==> src/rtl/spi_resp_regfile.sv <==
// SPI mode-3 responder fronting a 16x8 register file.
// SPI pins are oversampled in the clk domain; frames are R/W, addr[6:0], data[7:0].
module spi_resp_regfile #(
    parameter logic [6:0] WHO_AM_I_ADDR = 7'h75,
    parameter logic [7:0] WHO_AM_I_VAL  = 8'h70
) (
    input  logic       clk,
    input  logic       rstn,
    input  logic       spi_csn,
    input  logic       spi_clk,
    input  logic       spi_mosi,
    output logic       spi_miso,
    input  logic       host_we,
    input  logic [3:0] host_addr,
    input  logic [7:0] host_wdata,
    output logic       rx_valid,
    output logic       rx_rw,
    output logic [6:0] rx_addr,
    output logic [7:0] rx_data,
    output logic       frame_err,
    output logic       busy
);

    logic [2:0]  csn_q;
    logic [2:0]  sclk_q;
    logic [1:0]  mosi_q;
    logic        csn_s;
    logic        csn_rise;
    logic        sclk_rise;
    logic        sclk_fall;
    logic        mosi_s;

    logic [7:0]  regs [16];
    logic [4:0]  bit_cnt;
    logic [15:0] shift;
    logic [7:0]  rd_val;
    logic [7:0]  rd_sh;
    logic        done;
    logic        err_pend;

    logic [6:0]  addr8;
    logic [7:0]  rd_lookup;
    logic [7:0]  wdata;
    logic        wr_hit;

    // Bit [1] is the synchronized level, bit [2] the edge reference.
    always_ff @(posedge clk or negedge rstn) begin
        if (!rstn) begin
            csn_q  <= 3'b111;
            sclk_q <= 3'b111;
            mosi_q <= 2'b00;
        end else begin
            csn_q  <= {csn_q[1:0], spi_csn};
            sclk_q <= {sclk_q[1:0], spi_clk};
            mosi_q <= {mosi_q[0], spi_mosi};
        end
    end

    assign csn_s     = csn_q[1];
    assign csn_rise  = csn_q[1] & ~csn_q[2];
    assign sclk_rise = sclk_q[1] & ~sclk_q[2];
    assign sclk_fall = ~sclk_q[1] & sclk_q[2];
    assign mosi_s    = mosi_q[1];
    assign busy      = ~csn_s;

    // Address as it stands once the 8th bit lands.
    assign addr8 = {shift[5:0], mosi_s};
    assign wdata = {shift[6:0], mosi_s};
    assign wr_hit = ~shift[14] && (shift[13:11] == 3'b000);

    always_comb begin
        rd_lookup = 8'h00;
        if (addr8[6:4] == 3'b000)
            rd_lookup = regs[addr8[3:0]];
        else if (addr8 == WHO_AM_I_ADDR)
            rd_lookup = WHO_AM_I_VAL;
    end

    always_ff @(posedge clk or negedge rstn) begin
        if (!rstn) begin
            for (int i = 0; i < 16; i++)
                regs[i] <= 8'h00;
            bit_cnt   <= 5'd0;
            shift     <= 16'h0000;
            rd_val    <= 8'h00;
            rd_sh     <= 8'h00;
            done      <= 1'b0;
            err_pend  <= 1'b0;
            spi_miso  <= 1'b0;
            rx_valid  <= 1'b0;
            rx_rw     <= 1'b0;
            rx_addr   <= 7'h00;
            rx_data   <= 8'h00;
            frame_err <= 1'b0;
        end else begin
            done      <= 1'b0;
            err_pend  <= 1'b0;
            rx_valid  <= done;
            frame_err <= err_pend;
            if (done) begin
                rx_rw   <= shift[15];
                rx_addr <= shift[14:8];
                rx_data <= shift[15] ? rd_val : shift[7:0];
            end
            if (host_we)
                regs[host_addr] <= host_wdata;
            if (csn_s) begin
                bit_cnt  <= 5'd0;
                rd_sh    <= 8'h00;
                spi_miso <= 1'b0;
                if (csn_rise && bit_cnt != 5'd0 && bit_cnt != 5'd16)
                    err_pend <= 1'b1;
            end else begin
                if (sclk_rise && bit_cnt != 5'd16) begin
                    shift   <= {shift[14:0], mosi_s};
                    bit_cnt <= bit_cnt + 5'd1;
                    if (bit_cnt == 5'd7) begin
                        rd_val <= rd_lookup;
                        rd_sh  <= shift[6] ? rd_lookup : 8'h00;
                    end
                    if (bit_cnt == 5'd15) begin
                        done <= 1'b1;
                        // Placed after the host write so SPI wins a tie.
                        if (wr_hit)
                            regs[shift[10:7]] <= wdata;
                    end
                end
                if (sclk_fall) begin
                    spi_miso <= rd_sh[7];
                    rd_sh    <= {rd_sh[6:0], 1'b0};
                end
            end
        end
    end

endmodule

==> config.mk <==
export PLATFORM = asap7
export DESIGN_NAME = spi_resp_regfile
export DESIGN_NICKNAME = d
export VERILOG_FILES = /design/src/rtl/spi_resp_regfile.sv
export SDC_FILE = /design/constraint.sdc
export NUM_CORES = 1
export LEC_CHECK = 0
export BUFFER_PORTS_ARGS = -buffer_cell BUFx3_ASAP7_75t_R
export CAP_MARGIN = 15
export CORE_ASPECT_RATIO = 1.2
export CORE_MARGIN = 1.5
export CORE_UTILIZATION = 58
export CORNER = TC
export CTS_BUF_LIST = BUFx4_ASAP7_75t_R
export CTS_CLUSTER_SIZE = 14
export DETAILED_ROUTE_END_ITERATION = 12
export HOLD_SLACK_MARGIN = 10.0
export PLACE_DENSITY = 0.79
export SYNTH_ARGS = -nofsm -noshare
export SYNTH_HDL_FRONTEND = slang
export SYNTH_SLANG_ARGS = --single-unit
==> constraint.sdc <==
# times in ps, capacitances in fF
create_clock -name clk -period 300 [get_ports clk]
set_input_delay 15 -clock clk [delete_from_list [all_inputs] [get_ports clk]]
set_output_delay 15 -clock clk [all_outputs]
set_load 1 [all_outputs]
Word-level counts from Yosys, hierarchy flattened
Index checks and enable logic that the tools add are counted.
Widths: inputs -> output; s select.
Operators by class
  $add $sub $neg: 1
  order comparisons: 5
  eq/ne operators: 4
  muxes and demuxes: 31
  bitwise operators: 11
  reductions and logical operators: 16
Operator list (number)
  $mux 128: 5
  $bwmux 128: 2
  $mux 8: 11
  $demux 8 s4: 2
  $bmux 8 s4: 1
  $ge 5x5->1 const B: 3
  $not 4->5: 3
  $lt 5x1->1 const B: 2
  $mux 5: 2
  $eq 7x7->1 const B: 1
  $mux 1: 7
  $mux 7: 1
  $logic_and 1x1->1: 6
  $logic_not 3->1: 2
  $reduce_bool 3->1: 2
  $add 5x1->5 const B: 1
  $eq 5x3->1 const B: 1
  $eq 5x4->1 const B: 1
  $ne 5x5->1 const B: 1
  $not 1->1: 5
  $reduce_bool 5->1: 1
  $reduce_and 2->1: 2
  $reduce_bool 2->1: 2
  $and 1x1->1: 3
  $reduce_and 3->1: 1
Storage, ports and cells
  register bits: 194
  input bits: 18
  output and inout bits: 20
  word-level logic and storage cells: 99

Depth between registers and ports, before layout
Gate-level depths: netlist of run 1.
  word-level depth: 12
  depth in mapped cells: 9
  gate-level depth less buffers: 6

Least setup slack after synthesis of run 1
OpenSTA, ideal clock, no wires.
  path kind: flip-flop to flip-flop
  start point: register bit_cnt[1]
  end point: register regs[47] (netlist name)
  setup time: 18.8 ps
  data arrival time: 289.2 ps
  required time: 281.2 ps
  setup slack: -8.0 ps
  cell stages (with the launch flop): 8
  buffers on the path: 2
  clock period less this slack: 308.0 ps
  path through: DFFASRHQNx1 -> AND4x1 -> AOI211x1 -> AND4x2 -> AND4x1 -> BUFx6f -> BUFx12f -> OA21x2
Between the ends
  word-level cells in the longest chain between the ends: 4
  elaborated cells on any way between the ends: 6
  those cells by class: eq/ne (2); mux (3); reduce/logical (1)
RTL lines
  start, declared: RTL line 34  | logic [4:0] bit_cnt;
  start signal, assigned: RTL line 116  | bit_cnt <= bit_cnt + 5'd1;
  $eq 5x4->1 / $ne 5x5->1 (equally long branches): RTL line 121, 114
  $mux 128 / $logic_and 1x1->1 (equally long branches): RTL line 121, 114
  $mux 128 (*): RTL line 114  | if (sclk_rise && bit_cnt != 5'd16) begin
  $mux 128 (*): RTL line 107  | if (csn_s) begin
  end signal, assigned by index: RTL line 106  | regs[host_addr] <= host_wdata;
  end signal, assigned by index: RTL line 125  | regs[shift[10:7]] <= wdata;
  end, declared: RTL line 33  | logic [7:0] regs [16];
Mark *: on every way between the ends. The rest lies on a longest branch, timed or not.
A chain may end at the register's enable or synchronous reset.

Final worst setup path of run 1
  start point: register shift[13]
  end point: register regs[43] (netlist name)
Between the ends
  word-level cells in the longest chain between the ends: 6
RTL lines
  start, declared: RTL line 35  | logic [15:0] shift;
  start signal, assigned: RTL line 115  | shift <= {shift[14:0], mosi_s};
  $logic_not 3->1: RTL line 69  | assign wr_hit = ~shift[14] && (shift[13:11] == 3'b000);
  $logic_and 1x1->1: RTL line 69
  $mux 128: RTL line 124  | if (wr_hit)
  $mux 128: RTL line 121  | if (bit_cnt == 5'd15) begin
  $mux 128: RTL line 114
  $mux 128: RTL line 107
No other way between the ends.

==> metrics.md, run 1 <==
| Metric | Value |
|---|---|
| CP Launch Type | flop |
| CTS buffer count | 17 |
| Net Sw Power | about 810 uW |
| First-pass DRT Iterations | 4 |
| Final period utilization | 106% |
| FILL cells | 1539 |
| M3 wire len | 2.06 mm |
| Post-synth top area cell | DFFASRHQNx1 |
| Count of cell types in the netlist | 35 |
| Power Total | 2.17 mW |
| Worst EP required | 363 ps |
| Synth top area share | a little over two fifths |
| Leakage | 150 nW |
| Fin worst setup slack | -19.3 ps |
| Area Growth Syn to Fin | 15.1% |
| Clk pwr share | 18.9% |
| Cell Area, Synth | 174 sq um |
| Slew @ Worst Pin | 136 ps |
| Min cycle time layout | 319 ps |
| RSZ-0062 raised after global routing | yes |
| Post-synthesis sequential element count | 194 |
| Number of diodes | 0 |
| First-pass GRT wire length | 6.10 mm |
| Gate power share | 38.9% |
| Internal Power | 1.37 mW |
| Worst-case clock buffer depth | 2 |
| Syn. warnings | 1 |
| Highest routed metal layer | M5 |
| F_max | 3130 MHz |
| GRT Total Usage | between 10% and 20% |
| WP data arrival | approximately 380 ps |
| Place WS | -21.7 ps |
| WL per Instance | 2.36 um |
| # clock sinks | 194 |
| # IOs | 38 |
| Die height | 22.0 um |
| Post-route cell area | 200 sq um |
| Worst path slowest cell | DFFASRHQNx1 |
| Max-Cap Viols | 0 |
| Clock skew after layout | 7.37 ps |
| CTS tree | built |
| Switching share of power | approximately 37% |
| Violated checks | setup timing |
| Mapped Cells | 1276 |
| Total gr overflow | 0 |
| Synth top area cells | DFFASRHQNx1 42%, NAND2x1 14%, OA21x2 10%, OA211x2 7.8%, BUFx2 4.1% |
| Core Area | 294 sq um |
| Fin. Hold Viols | 0 |
| Avg Synthesized Cell Area | ~0.14 sq um |
| Seq/Total Area, Yosys | 42.4% |
| Starting Density | between 50% and 60% |
| Final setup viols | 125 |
| Maximum ir drop on the vdd rail | ~0.0038 V |
| Critical Path Most Common Cell | AND4x2 |
| DRT iter0 DRCs | slightly below 500 |
| Slew Limit Fails | 0 |
| Status | finished, violations left |
| Power per cell area | 10900 nW/um^2 |
| Clk slew on worst S/H paths | 30 ps |
| NumNets Final | 1562 |
| DP Area | 189 sq um |
| Layout cell share with drive strength beyond 1 | 37.8% |
| Antenna-violating nets left | 0 |
| Row count | 69 |
| Critical-path cell list | AND4x1, AND4x2, AND4x2, AND4x2, BUFx6f, OA21x2 |
| Vias in the first global route | roughly 11000 |
| Die width | ~19 um |
| RePlAce Congestion | a little under 0.6 |
| HP Class | in -> async |
| Slew Limit Headroom | 57.5% |
| Critical path buffers and inverters | 1 |
| Setup TNS | -1299 ps |
| Total Wirelength | 4.00 mm |
| Sequential share of power | roughly 42% |
| DRC Markers | 0 |
| Worst path max stage delay | 66 ps |
| # port buffers | 37 |
| Root buffer cell | BUFx4 |
| CP endpoint kind | flop |
| Setup CP Type | reg -> reg |
| Clock latency on the worst-skew pair | 82 ps |
| Post-detail-place hpwl | 2.66 mm |
| Via count | 12993 |
| Routed wl M4 | 601 um |
| WL M2 | 1.27 mm |
| Largest net degree at the start of global routing | 62 |
| CP Max Fanout | 8 |
| Die footprint | roughly 410 sq um |
| DR vias/cell | 7.67 |
| Cell family with most CP delay | simple AND/OR/NAND/NOR gates |
| H-tree depth | 4 |
[cell usage in the layout (no fill, tap or decap), types with 3 or more instances in the layout]
cell	n
DFFASRHQNx1	194
AND3x1	22
AOI21x1	47
AND4x1	6
AND5x2	5
NAND2x2	35
AND4x2	7
AO21x1	62
BUFx6f	32
OAI21x1	8
NOR2x1	17
INVx1	112
AND2x2	20
AOI22x1	3
OA21x2	172
INVx2	7
OR3x1	33
AND5x1	5
OAI22x1	9
BUFx2	36
BUFx3	100
TIEHIx1	194
NAND2x1	243
OA22x2	3
OR4x1	6
BUFx4	19
OR2x2	6
OA211x2	116
AND3x4	5
INVx4	3
BUFx12f	8
[area by class of cell]
| class | count | area [sq um] | area share [%] |
|---|---|---|---|
| multi-input cells | 841 | 86.7 | 43.4 |
| flip-flops and latches | 194 | 73.5 | 36.8 |
| repair buffers | 181 | 18.9 | 9.44 |
| tie cells | 194 | 8.49 | 4.24 |
| inverters | 115 | 5.07 | 2.54 |
| well taps | 138 | 4.02 | 2.01 |
| clock buffers | 19 | 1.94 | 0.970 |
| clock inverters | 13 | 1.28 | 0.642 |
[cells by family after synthesis]
kind of cell              Yosys count  synth area share (%)
buffers and inverters             240                  9.28
AOI/OAI and AO/OA                 422                  26.2
other                               1                0.0252
DFF                               194                  42.4
and+or+nand+nor                   418                  22.1
xor gates and xnor gates            1                0.0924
[synth_stat cells]
cell         instances
AOI22x1              3
OR4x1                6
OR5x1                2
OA211x2            116
AND3x1              27
BUFx4f               1
OAI21x1              8
AND4x2               2
AOI211x1             1
OR2x2                6
NAND2x2              1
INVx2                1
OR3x1               34
XNOR2x2              1
AND5x2               5
OA22x2               3
TIEHIx1              1
INVx1              114
AOI21x1             47
AND2x2              22
BUFx2               97
NAND3x1              2
AND5x1               5
OAI22x1              9
BUFx6f              14
AO22x1               1
DFFASRHQNx1        194
NAND2x1            277
NOR3x1               1
NOR2x1              17
AO21x1              62
AND4x1              11
OA21x2             172
BUFx3                9
BUFx12f              4
[per-stage QoR]
| stage | hold WS, ps | cells | util (%) |
|---|---|---|---|
| floorplan | -11.7 | 1469 | - |
| global placement | 19.1 | 1610 | 64.2 |
| detailed placement | 19.1 | 1610 | 64.2 |
| CTS | 10.3 | 1686 | 67.3 |
| global route | 10.7 | 1695 | 68.1 |
| finish | 13.1 | 1695 | 68.1 |
[power groups by stage]
stage,Clock (mW),Combinational [mW],Sequential [mW]
2_1_floorplan,0,0.691,0.913
3_3_place_gp,0,0.800,0.931
3_5_place_dp,0,0.809,0.931
4_1_cts,0.410,0.827,0.913
5_1_grt,0.433,0.879,0.923
6_report,0.411,0.845,0.916
[tightest hold or removal path: stages]
cell and delay, ps:
BUFx2 13, BUFx2 16, BUFx2 16, BUFx2 16, BUFx5 22, BUFx6f 32
[flip-flops by register name, summed over array words and instances (netlist names), 2 cells and up]
register  flops
rx_data       8
rd_val        8
rx_addr       7
shift        16
rd_sh         8
sclk_q        3
regs        128
bit_cnt       5
csn_q         3
mosi_q        2
[routing by layer]
layer | vias to the layer above | GRT usage (%)
M1 | 4633 | -
M2 | 7229 | 27.5
M3 | 1077 | 24.3
M4 | 54 | 2.91
M5 | 0 | 1.90
M6 | 0 | 0
M7 | - | 0
[what timing repair did]
item	4_1_cts	5_1_grt
setup buffers	5	4
pin swaps	26	20
hold buffers	33	4
hold endpoints to repair	188	8
gates cloned	6	2
setup endpoints to repair	144	139
[path summary, 6_finish.rpt]
check	from	endpoint	slack (ps)	depth (start not counted)
hold reg to reg	err_pend$_DFF_PN0_	frame_err$_DFF_PN0_	44	1
min in group clk	host_wdata[2]	regs[66]$_DFF_PN0_	15	4
setup / recovery	shift[13]$_DFFE_PN0P_	regs[43]$_DFF_PN0_	-19	6
hold / removal	rstn	shift[6]$_DFFE_PN0P_	13	6
max in group asynchronous	rstn	csn_q[0]$_DFF_PN1_	218	6
setup reg to reg	shift[13]$_DFFE_PN0P_	regs[43]$_DFF_PN0_	-19	6
No activity file was read; power rests on OpenSTA's default activity.
==> run 2, diff against run 1 <==
--- a/config.mk
+++ b/config.mk
@@ -8,7 +8,7 @@
 export BUFFER_PORTS_ARGS = -buffer_cell BUFx3_ASAP7_75t_R
 export CAP_MARGIN = 15
 export CORE_ASPECT_RATIO = 1.2
-export CORE_MARGIN = 1.5
+export CORE_MARGIN = 1.2
 export CORE_UTILIZATION = 58
 export CORNER = TC
 export CTS_BUF_LIST = BUFx4_ASAP7_75t_R
@@ -16,6 +16,7 @@
 export DETAILED_ROUTE_END_ITERATION = 12
 export HOLD_SLACK_MARGIN = 10.0
 export PLACE_DENSITY = 0.79
+export SKIP_CTS_REPAIR_TIMING = 1
 export SYNTH_ARGS = -nofsm -noshare
 export SYNTH_HDL_FRONTEND = slang
 export SYNTH_SLANG_ARGS = --single-unit
==> metrics.md, run 2 (synthesis gave the netlist of run 1 again) <==
| Metric | Value |
|---|---|
| Die height | 21.4 um (-2.7%) |
| Cell family with most CP delay | simple AND/OR/NAND/NOR gates |
| Critical-path cell list | AND4x1, AOI211x1, AND4x2, AND4x2, BUFx6f, OA21x2 |
| Worst-case clock buffer depth | 2 (unchanged) |
| Status | finished, violations left |
| Internal Power | 1.37 mW (+0.14%) |
| F_max | 3090 MHz (-1.5%) |
| Antenna-violating nets left | 0 (unchanged) |
| CTS buffer count | 17 (unchanged) |
| Post-detail-place hpwl | 2.62 mm (-1.4%) |
| RSZ-0062 raised after global routing | yes |
| Die footprint | 389 sq um (-5.8%) |
| Row count | 69 (unchanged) |
| Fin. Hold Viols | 0 (unchanged) |
| Via count | 13230 (+1.8%) |
| DRT iter0 DRCs | 441 (-8.9%) |
| Reg2reg setup slack | -24 ps (-5 ps) |
| FILL cells | 1526 (-0.84%) |
| Final period utilization | 108% (+1.6 points) |
| Gate power share | 39.1% (+0.2 points) |
| Max FFs per register | 128 (unchanged) |
| Worst EP required | 363 ps (about the same) |
| RePlAce Congestion | 0.592 (+1.8%) |
| CP Max Fanout | 8 (unchanged) |
| Maximum ir drop on the vdd rail | 0.00494 V (+29%) |
| Clock latency on the worst-skew pair | 82 ps (about the same) |
| Critical Path Most Common Cell | AND4x2 |
| Final setup viols | 159 (+27%) |
| HP Class | in -> reg |
| Worst R2R Start | bit_cnt[0]$_DFFE_PN0P_ |
| Max-Cap Viols | 0 (unchanged) |
| Clk pwr share | 18.8% (about the same) |
| Post-route cell area | 199 sq um (-0.32%) |
| Critical path buffers and inverters | 1 (unchanged) |
| First-pass DRT Iterations | 4 (unchanged) |
| Setup CP Type | reg -> reg |
| Number of diodes | 0 (unchanged) |
| Core Area | 293 sq um (-0.34%) |
| CP endpoint kind | flop |
| Switching share of power | 37.3% (+0.19 points) |
| Vias in the first global route | 11101 (-2.3%) |
| H-tree depth | 4 (unchanged) |
| Fin worst setup slack | -24.0 ps (-4.71 ps) |
| Setup TNS | -2354 ps (-1056 ps) |
| Biggest register | regs |
| DR vias/cell | 7.76 (+1.2%) |
| Slew Limit Fails | 0 (unchanged) |
| Root buffer cell | BUFx4 |
| # port buffers | 37 (unchanged) |
| WL per Instance | 2.51 um (+6.4%) |
| R2R cell count | 6 (unchanged) |
| Critical register-to-register path endpoint | regs[42]$_DFF_PN0_ |
| Hold endpoint | regs[107]$_DFF_PN0_ |
| NumNets Final | 1572 (+0.64%) |
| Total Wirelength | 4.28 mm (+7.0%) |
| Clock skew after layout | 7.82 ps (+0.450 ps) |
| Min-delay src | host_wdata[3] |
| CTS tree | built |
| Net Sw Power | 813 uW (+0.96%) |
| Routed wl M4 | 626 um (+4.2%) |
| Power per cell area | 10900 nW/um^2 (+0.77%) |
| WL M2 | 1.31 mm (+3.1%) |
| Most common cell after layout, fill and taps aside | NAND2x1 |
| DP Area | 187 sq um (-0.63%) |
| GRT Total Usage | 12.1% (+0.49 points) |
| Starting Density | 59.3% (+0.20 points) |
| Area Growth Syn to Fin | 14.8% |
| Slew @ Worst Pin | 231 ps (+95.5 ps) |
| First-pass GRT wire length | 5.96 mm (-2.2%) |
| Leakage | 147 nW (-1.5%) |
| M3 wire len | 2.27 mm (+10%) |
| Slew Limit Headroom | 27.7% (-30 points) |
| Sequential share of power | 42.1% (about the same) |
| WP data arrival | 387 ps (+4 ps) |
| Clk slew on worst S/H paths | 34 ps (+4 ps) |
| Largest net degree at the start of global routing | 75 (+21%) |
| Worst path slowest cell | DFFASRHQNx1 |
| DRC Markers | 0 (unchanged) |
| Most frequent cells in the layout | 257 x NAND2x1, 194 x DFFASRHQNx1, 194 x TIEHIx1 |
| # clock sinks | 194 (unchanged) |
| Place WS | -15.9 ps (+5.79 ps) |
| Min cycle time layout | 324 ps (+4.71 ps) |
| Violated checks | setup timing |
| CP Launch Type | flop |
| Worst Hold Depth | 5 |
| # IOs | 38 (unchanged) |
| Largest regs | regs (128), shift (16) |
| Total gr overflow | 0 (unchanged) |
| Layout cell share with drive strength beyond 1 | 37.5% (-0.31 points) |
| Worst path max stage delay | 77 ps (+11 ps) |
| Die width | 18.2 um (-3.2%) |
| Power Total | 2.18 mW (+0.45%) |
-- run 2: area by class of cell --
type	count	area [sq um]	share of cell area, %
flip-flops and latches	194	73.5	36.9
clock buffers	19	1.94	0.973
clock inverters	13	1.27	0.636
multi-input cells	841	85.5	42.9
repair buffers	191	19.4	9.74
well taps	138	4.02	2.02
inverters	115	5.07	2.55
tie cells	194	8.49	4.26
-- run 2: routing by layer --
layer | GRT usage (%) | vias up | part of all wire, %
M1 | - | 4653 | -
M2 | 28.7 | 7338 | 31
M3 | 25.7 | 1183 | 53
M4 | 2.64 | 54 | 15
M5 | 1.89 | 2 | 1.5
M6 | 0 | 0 | 0.023
M7 | 0 | - | 0
-- run 2: metrics by stage --
step,cells,utilization [%],hold WS [ps]
after floorplan,1469,-,-11.7
after global placement,1597,64.0,19.2
after detailed placement,1597,64.0,19.3
after CTS,1629,65.1,-73.8
after global routing,1705,68.1,10.8
final,1705,68.1,14.1
-- run 2: worst max path at each step --
stage | startpoint | endpoint | cells after the start
6_report | bit_cnt[0]$_DFFE_PN0P_ | regs[42]$_DFF_PN0_ | 6
5_1_grt | bit_cnt[0]$_DFFE_PN0P_ | regs[42]$_DFF_PN0_ | 6
4_1_cts | bit_cnt[0]$_DFFE_PN0P_ | regs[42]$_DFF_PN0_ | 6
3_5_place_dp | bit_cnt[0]$_DFFE_PN0P_ | regs[10]$_DFF_PN0_ | 6
3_3_place_gp | bit_cnt[0]$_DFFE_PN0P_ | regs[110]$_DFF_PN0_ | 6
2_1_floorplan | bit_cnt[1]$_DFFE_PN0P_ | regs[47]$_DFF_PN0_ | 7
-- run 2: power by group through the flow --
stage                     Combinational [mW]  Clock (mW)  Sequential, mW
final                                  0.853       0.410           0.919
after floorplan                        0.691           0           0.913
after CTS                              0.802       0.408           0.915
after global routing                   0.883       0.432           0.926
after detailed placement               0.799           0           0.934
after global placement                 0.791           0           0.933
-- run 2: tightest hold or removal path, cell delays in order --
cell and delay [ps]:
BUFx2 15, BUFx3 31, NAND2x1 20, OA211x2 24, AOI21x1 8
==> run 3, diff against run 2 <==
--- a/config.mk
+++ b/config.mk
@@ -6,15 +6,17 @@
 export NUM_CORES = 1
 export LEC_CHECK = 0
 export BUFFER_PORTS_ARGS = -buffer_cell BUFx3_ASAP7_75t_R
-export CAP_MARGIN = 15
+export CAP_MARGIN = 20
+export CELL_PAD_IN_SITES_DETAIL_PLACEMENT = 1
+export CELL_PAD_IN_SITES_GLOBAL_PLACEMENT = 1
 export CORE_ASPECT_RATIO = 1.2
 export CORE_MARGIN = 1.2
-export CORE_UTILIZATION = 58
+export CORE_UTILIZATION = 47
 export CORNER = TC
 export CTS_BUF_LIST = BUFx4_ASAP7_75t_R
 export CTS_CLUSTER_SIZE = 14
 export DETAILED_ROUTE_END_ITERATION = 12
-export HOLD_SLACK_MARGIN = 10.0
+export HOLD_SLACK_MARGIN = 12.0
 export PLACE_DENSITY = 0.79
 export SKIP_CTS_REPAIR_TIMING = 1
 export SYNTH_ARGS = -nofsm -noshare
==> metrics.md, run 3 (synthesis gave the netlist of run 1 again) <==
| Metric | Value |
|---|---|
| Status | finished, violations left |
| Violated checks | setup timing |
| WL per Instance | 2.64 um (+5.5%) |
| Leakage | 149 nW (+0.99%) |
| Clk slew on worst S/H paths | 34 ps (about the same) |
| # port buffers | 37 (unchanged) |
| CTS tree | built |
| Setup CP Type | reg -> reg |
| Antenna-violating nets left | 0 (unchanged) |
| WL M2 | 1.61 mm (+23%) |
| CTS buffer count | 17 (unchanged) |
| # clock sinks | 194 (unchanged) |
| Post-detail-place hpwl | 2.91 mm (+11%) |
| GR Util M2 | 25.5% (-3.2 points) |
| Max-Cap Viols | 0 (unchanged) |
| Most frequent cells in the layout | 256 x NAND2x1, 194 x DFFASRHQNx1, 194 x TIEHIx1 |
| Slew @ Worst Pin | 206 ps (-25.8 ps) |
| Worst path slowest cell | DFFASRHQNx1 |
| FILL cells | 2567 (+68%) |
| Power per cell area | 11000 nW/um^2 (+0.93%) |
| Row count | 77 (+12%) |
| Critical-path cell list | NOR3x1, AND4x2, AND4x2, AND4x2, BUFx6f, OA21x2 |
| # IOs | 38 (unchanged) |
| Worst-case clock buffer depth | 2 (unchanged) |
| Area Growth Syn to Fin | 15.6% |
| Layout cell share with drive strength beyond 1 | 37.1% (-0.42 points) |
| Hold endpoint | regs[7]$_DFF_PN0_ |
| RSZ-0062 raised after global routing | yes |
| CP endpoint kind | flop |
| Place WS | -21.3 ps (-5.42 ps) |
| DRC Markers | 0 (unchanged) |
| Worst path max stage delay | 78 ps (about the same) |
| CP Max Fanout | 8 (unchanged) |
| RePlAce Congestion | 0.561 (-5.2%) |
| DRT iter0 DRCs | 355 (-20%) |
| Fin worst setup slack | -25.9 ps (-1.83 ps) |
| Starting Density | 47.7% (-12 points) |
| Max FFs per register | 128 (unchanged) |
| First-pass GRT wire length | 6.39 mm (+7.2%) |
| Biggest register | regs |
| HP Class | in -> reg |
| Largest net degree at the start of global routing | 52 (-31%) |
| Slew Limit Headroom | 35.7% (+8.1 points) |
| Critical Path Most Common Cell | AND4x2 |
| Reg2reg setup slack | -26 ps (-2 ps) |
| Fin. Hold Viols | 0 (unchanged) |
| Total gr overflow | 0 (unchanged) |
| Final period utilization | 109% (+0.61 points) |
| CP Launch Type | flop |
| F_max | 3070 MHz (-0.56%) |
| Total Wirelength | 4.54 mm (+6.2%) |
| Die footprint | 468 sq um (+20%) |
| Final setup viols | 125 (-21%) |
| First-pass DRT Iterations | 4 (unchanged) |
| Critical register-to-register path endpoint | regs[42]$_DFF_PN0_ |
| M3 wire len | 2.37 mm (+4.2%) |
| Worst Hold Depth | 5 (unchanged) |
| Worst Setup SP | bit_cnt[0]$_DFFE_PN0P_ |
| Die height | 23.5 um (+9.8%) |
| GRT Total Usage | 10.8% (-1.2 points) |
| Hold_ws | 20.8 ps (+6.73 ps) |
| Clock skew after layout | 7.96 ps (+0.137 ps) |
| Min-delay src | host_wdata[7] |
| Routed wl M4 | 473 um (-24%) |
| Number of diodes | 0 (unchanged) |
| Via count | 13181 (-0.37%) |
| Root buffer cell | BUFx4 |
| Core Area | 364 sq um (+24%) |
| Worst EP required | 365 ps (+3 ps) |
| NumNets Final | 1568 (-0.25%) |
| Largest regs | regs (128), shift (16) |
| Slew Limit Fails | 0 (unchanged) |
| WP data arrival | 391 ps (+4 ps) |
| DR vias/cell | 7.68 (-1.1%) |
| M3 Use GR | 23.0% (-2.7 points) |
| H-tree depth | 4 (unchanged) |
| Maximum ir drop on the vdd rail | 0.00317 V (-36%) |
| Vias in the first global route | 11500 (+3.6%) |
| Global Route M4 Usage | 2.20% (-0.44 points) |
| Clock latency on the worst-skew pair | 85 ps (+2 ps) |
| Min cycle time layout | 326 ps (+1.83 ps) |
| Die width | 19.9 um (+9.6%) |
| Worst R2R Start | bit_cnt[0]$_DFFE_PN0P_ |
| Most common cell after layout, fill and taps aside | NAND2x1 |
| R2R cell count | 6 (unchanged) |
| Busiest grt layer | M2 |
## run 3: cell types whose count changed in the layout (fill, tap and decap cells not counted), moves of 3 or more
cell,previous run,this run
INVx2,6,1
BUFx3,101,90
INVx5,1,5
BUFx12f,3,6
AND3x2,6,3
BUFx4,21,17
BUFx2,38,50
BUFx4f,10,0
## run 3: cell type report
cell class                      instances  area, sq um  share of cell area (%)
Clock buffer                           17         1.74                   0.865
Clock inverter                         15         1.95                   0.974
Inverter                              115         5.04                    2.51
Multi-Input combinational cell        841         85.6                    42.7
Sequential cell                       194         73.5                    36.6
Tap cell                              154         4.49                    2.24
Tie cell                              194         8.49                    4.23
Timing Repair Buffer                  187         19.8                    9.88
## run 3: per-stage QoR
step	TNS (ps)	power, mW	instance area (sq um)	utilization [%]	std cells
after detailed placement	-2047	1.75	188	51.8	1616
after floorplan	-269	1.60	183	-	1469
after global routing	-2661	2.29	201	55.2	1717
after CTS	-2848	2.18	192	52.8	1648
final	-1889	2.22	201	55.2	1717
after global placement	-1287	1.74	188	51.8	1616
## run 3: worst max-delay path: cells and delay by family, from the launching register on
family	cells	cell delay, ps
simple gates	4	178
compound gates	1	23
buf+inv	1	23
flops	1	78
## run 3: how the worst max path moves through the flow
| stage | endpoint | slack [ps] |
|---|---|---|
| floorplan | regs[47]$_DFF_PN0_ | -8 |
| global placement | regs[101]$_DFF_PN0_ | -15 |
| detailed placement | regs[114]$_DFF_PN0_ | -21 |
| CTS | regs[77]$_DFF_PN0_ | -28 |
| global route | regs[42]$_DFF_PN0_ | -32 |
| finish | regs[42]$_DFF_PN0_ | -26 |
## run 3: power breakdown
group,total (mW),internal (mW),switching [mW]
clock network,0.439,0.133,0.305
logic,0.861,0.430,0.432
registers,0.917,0.808,0.109
total,2.22,1.37,0.846
## run 3: routing by layer
layer | up-vias | share of wire (%)
M1 | 4645 | -
M2 | 7644 | 35
M3 | 821 | 52
M4 | 71 | 10
M5 | 0 | 2.0
M6 | 0 | 0
M7 | - | 0
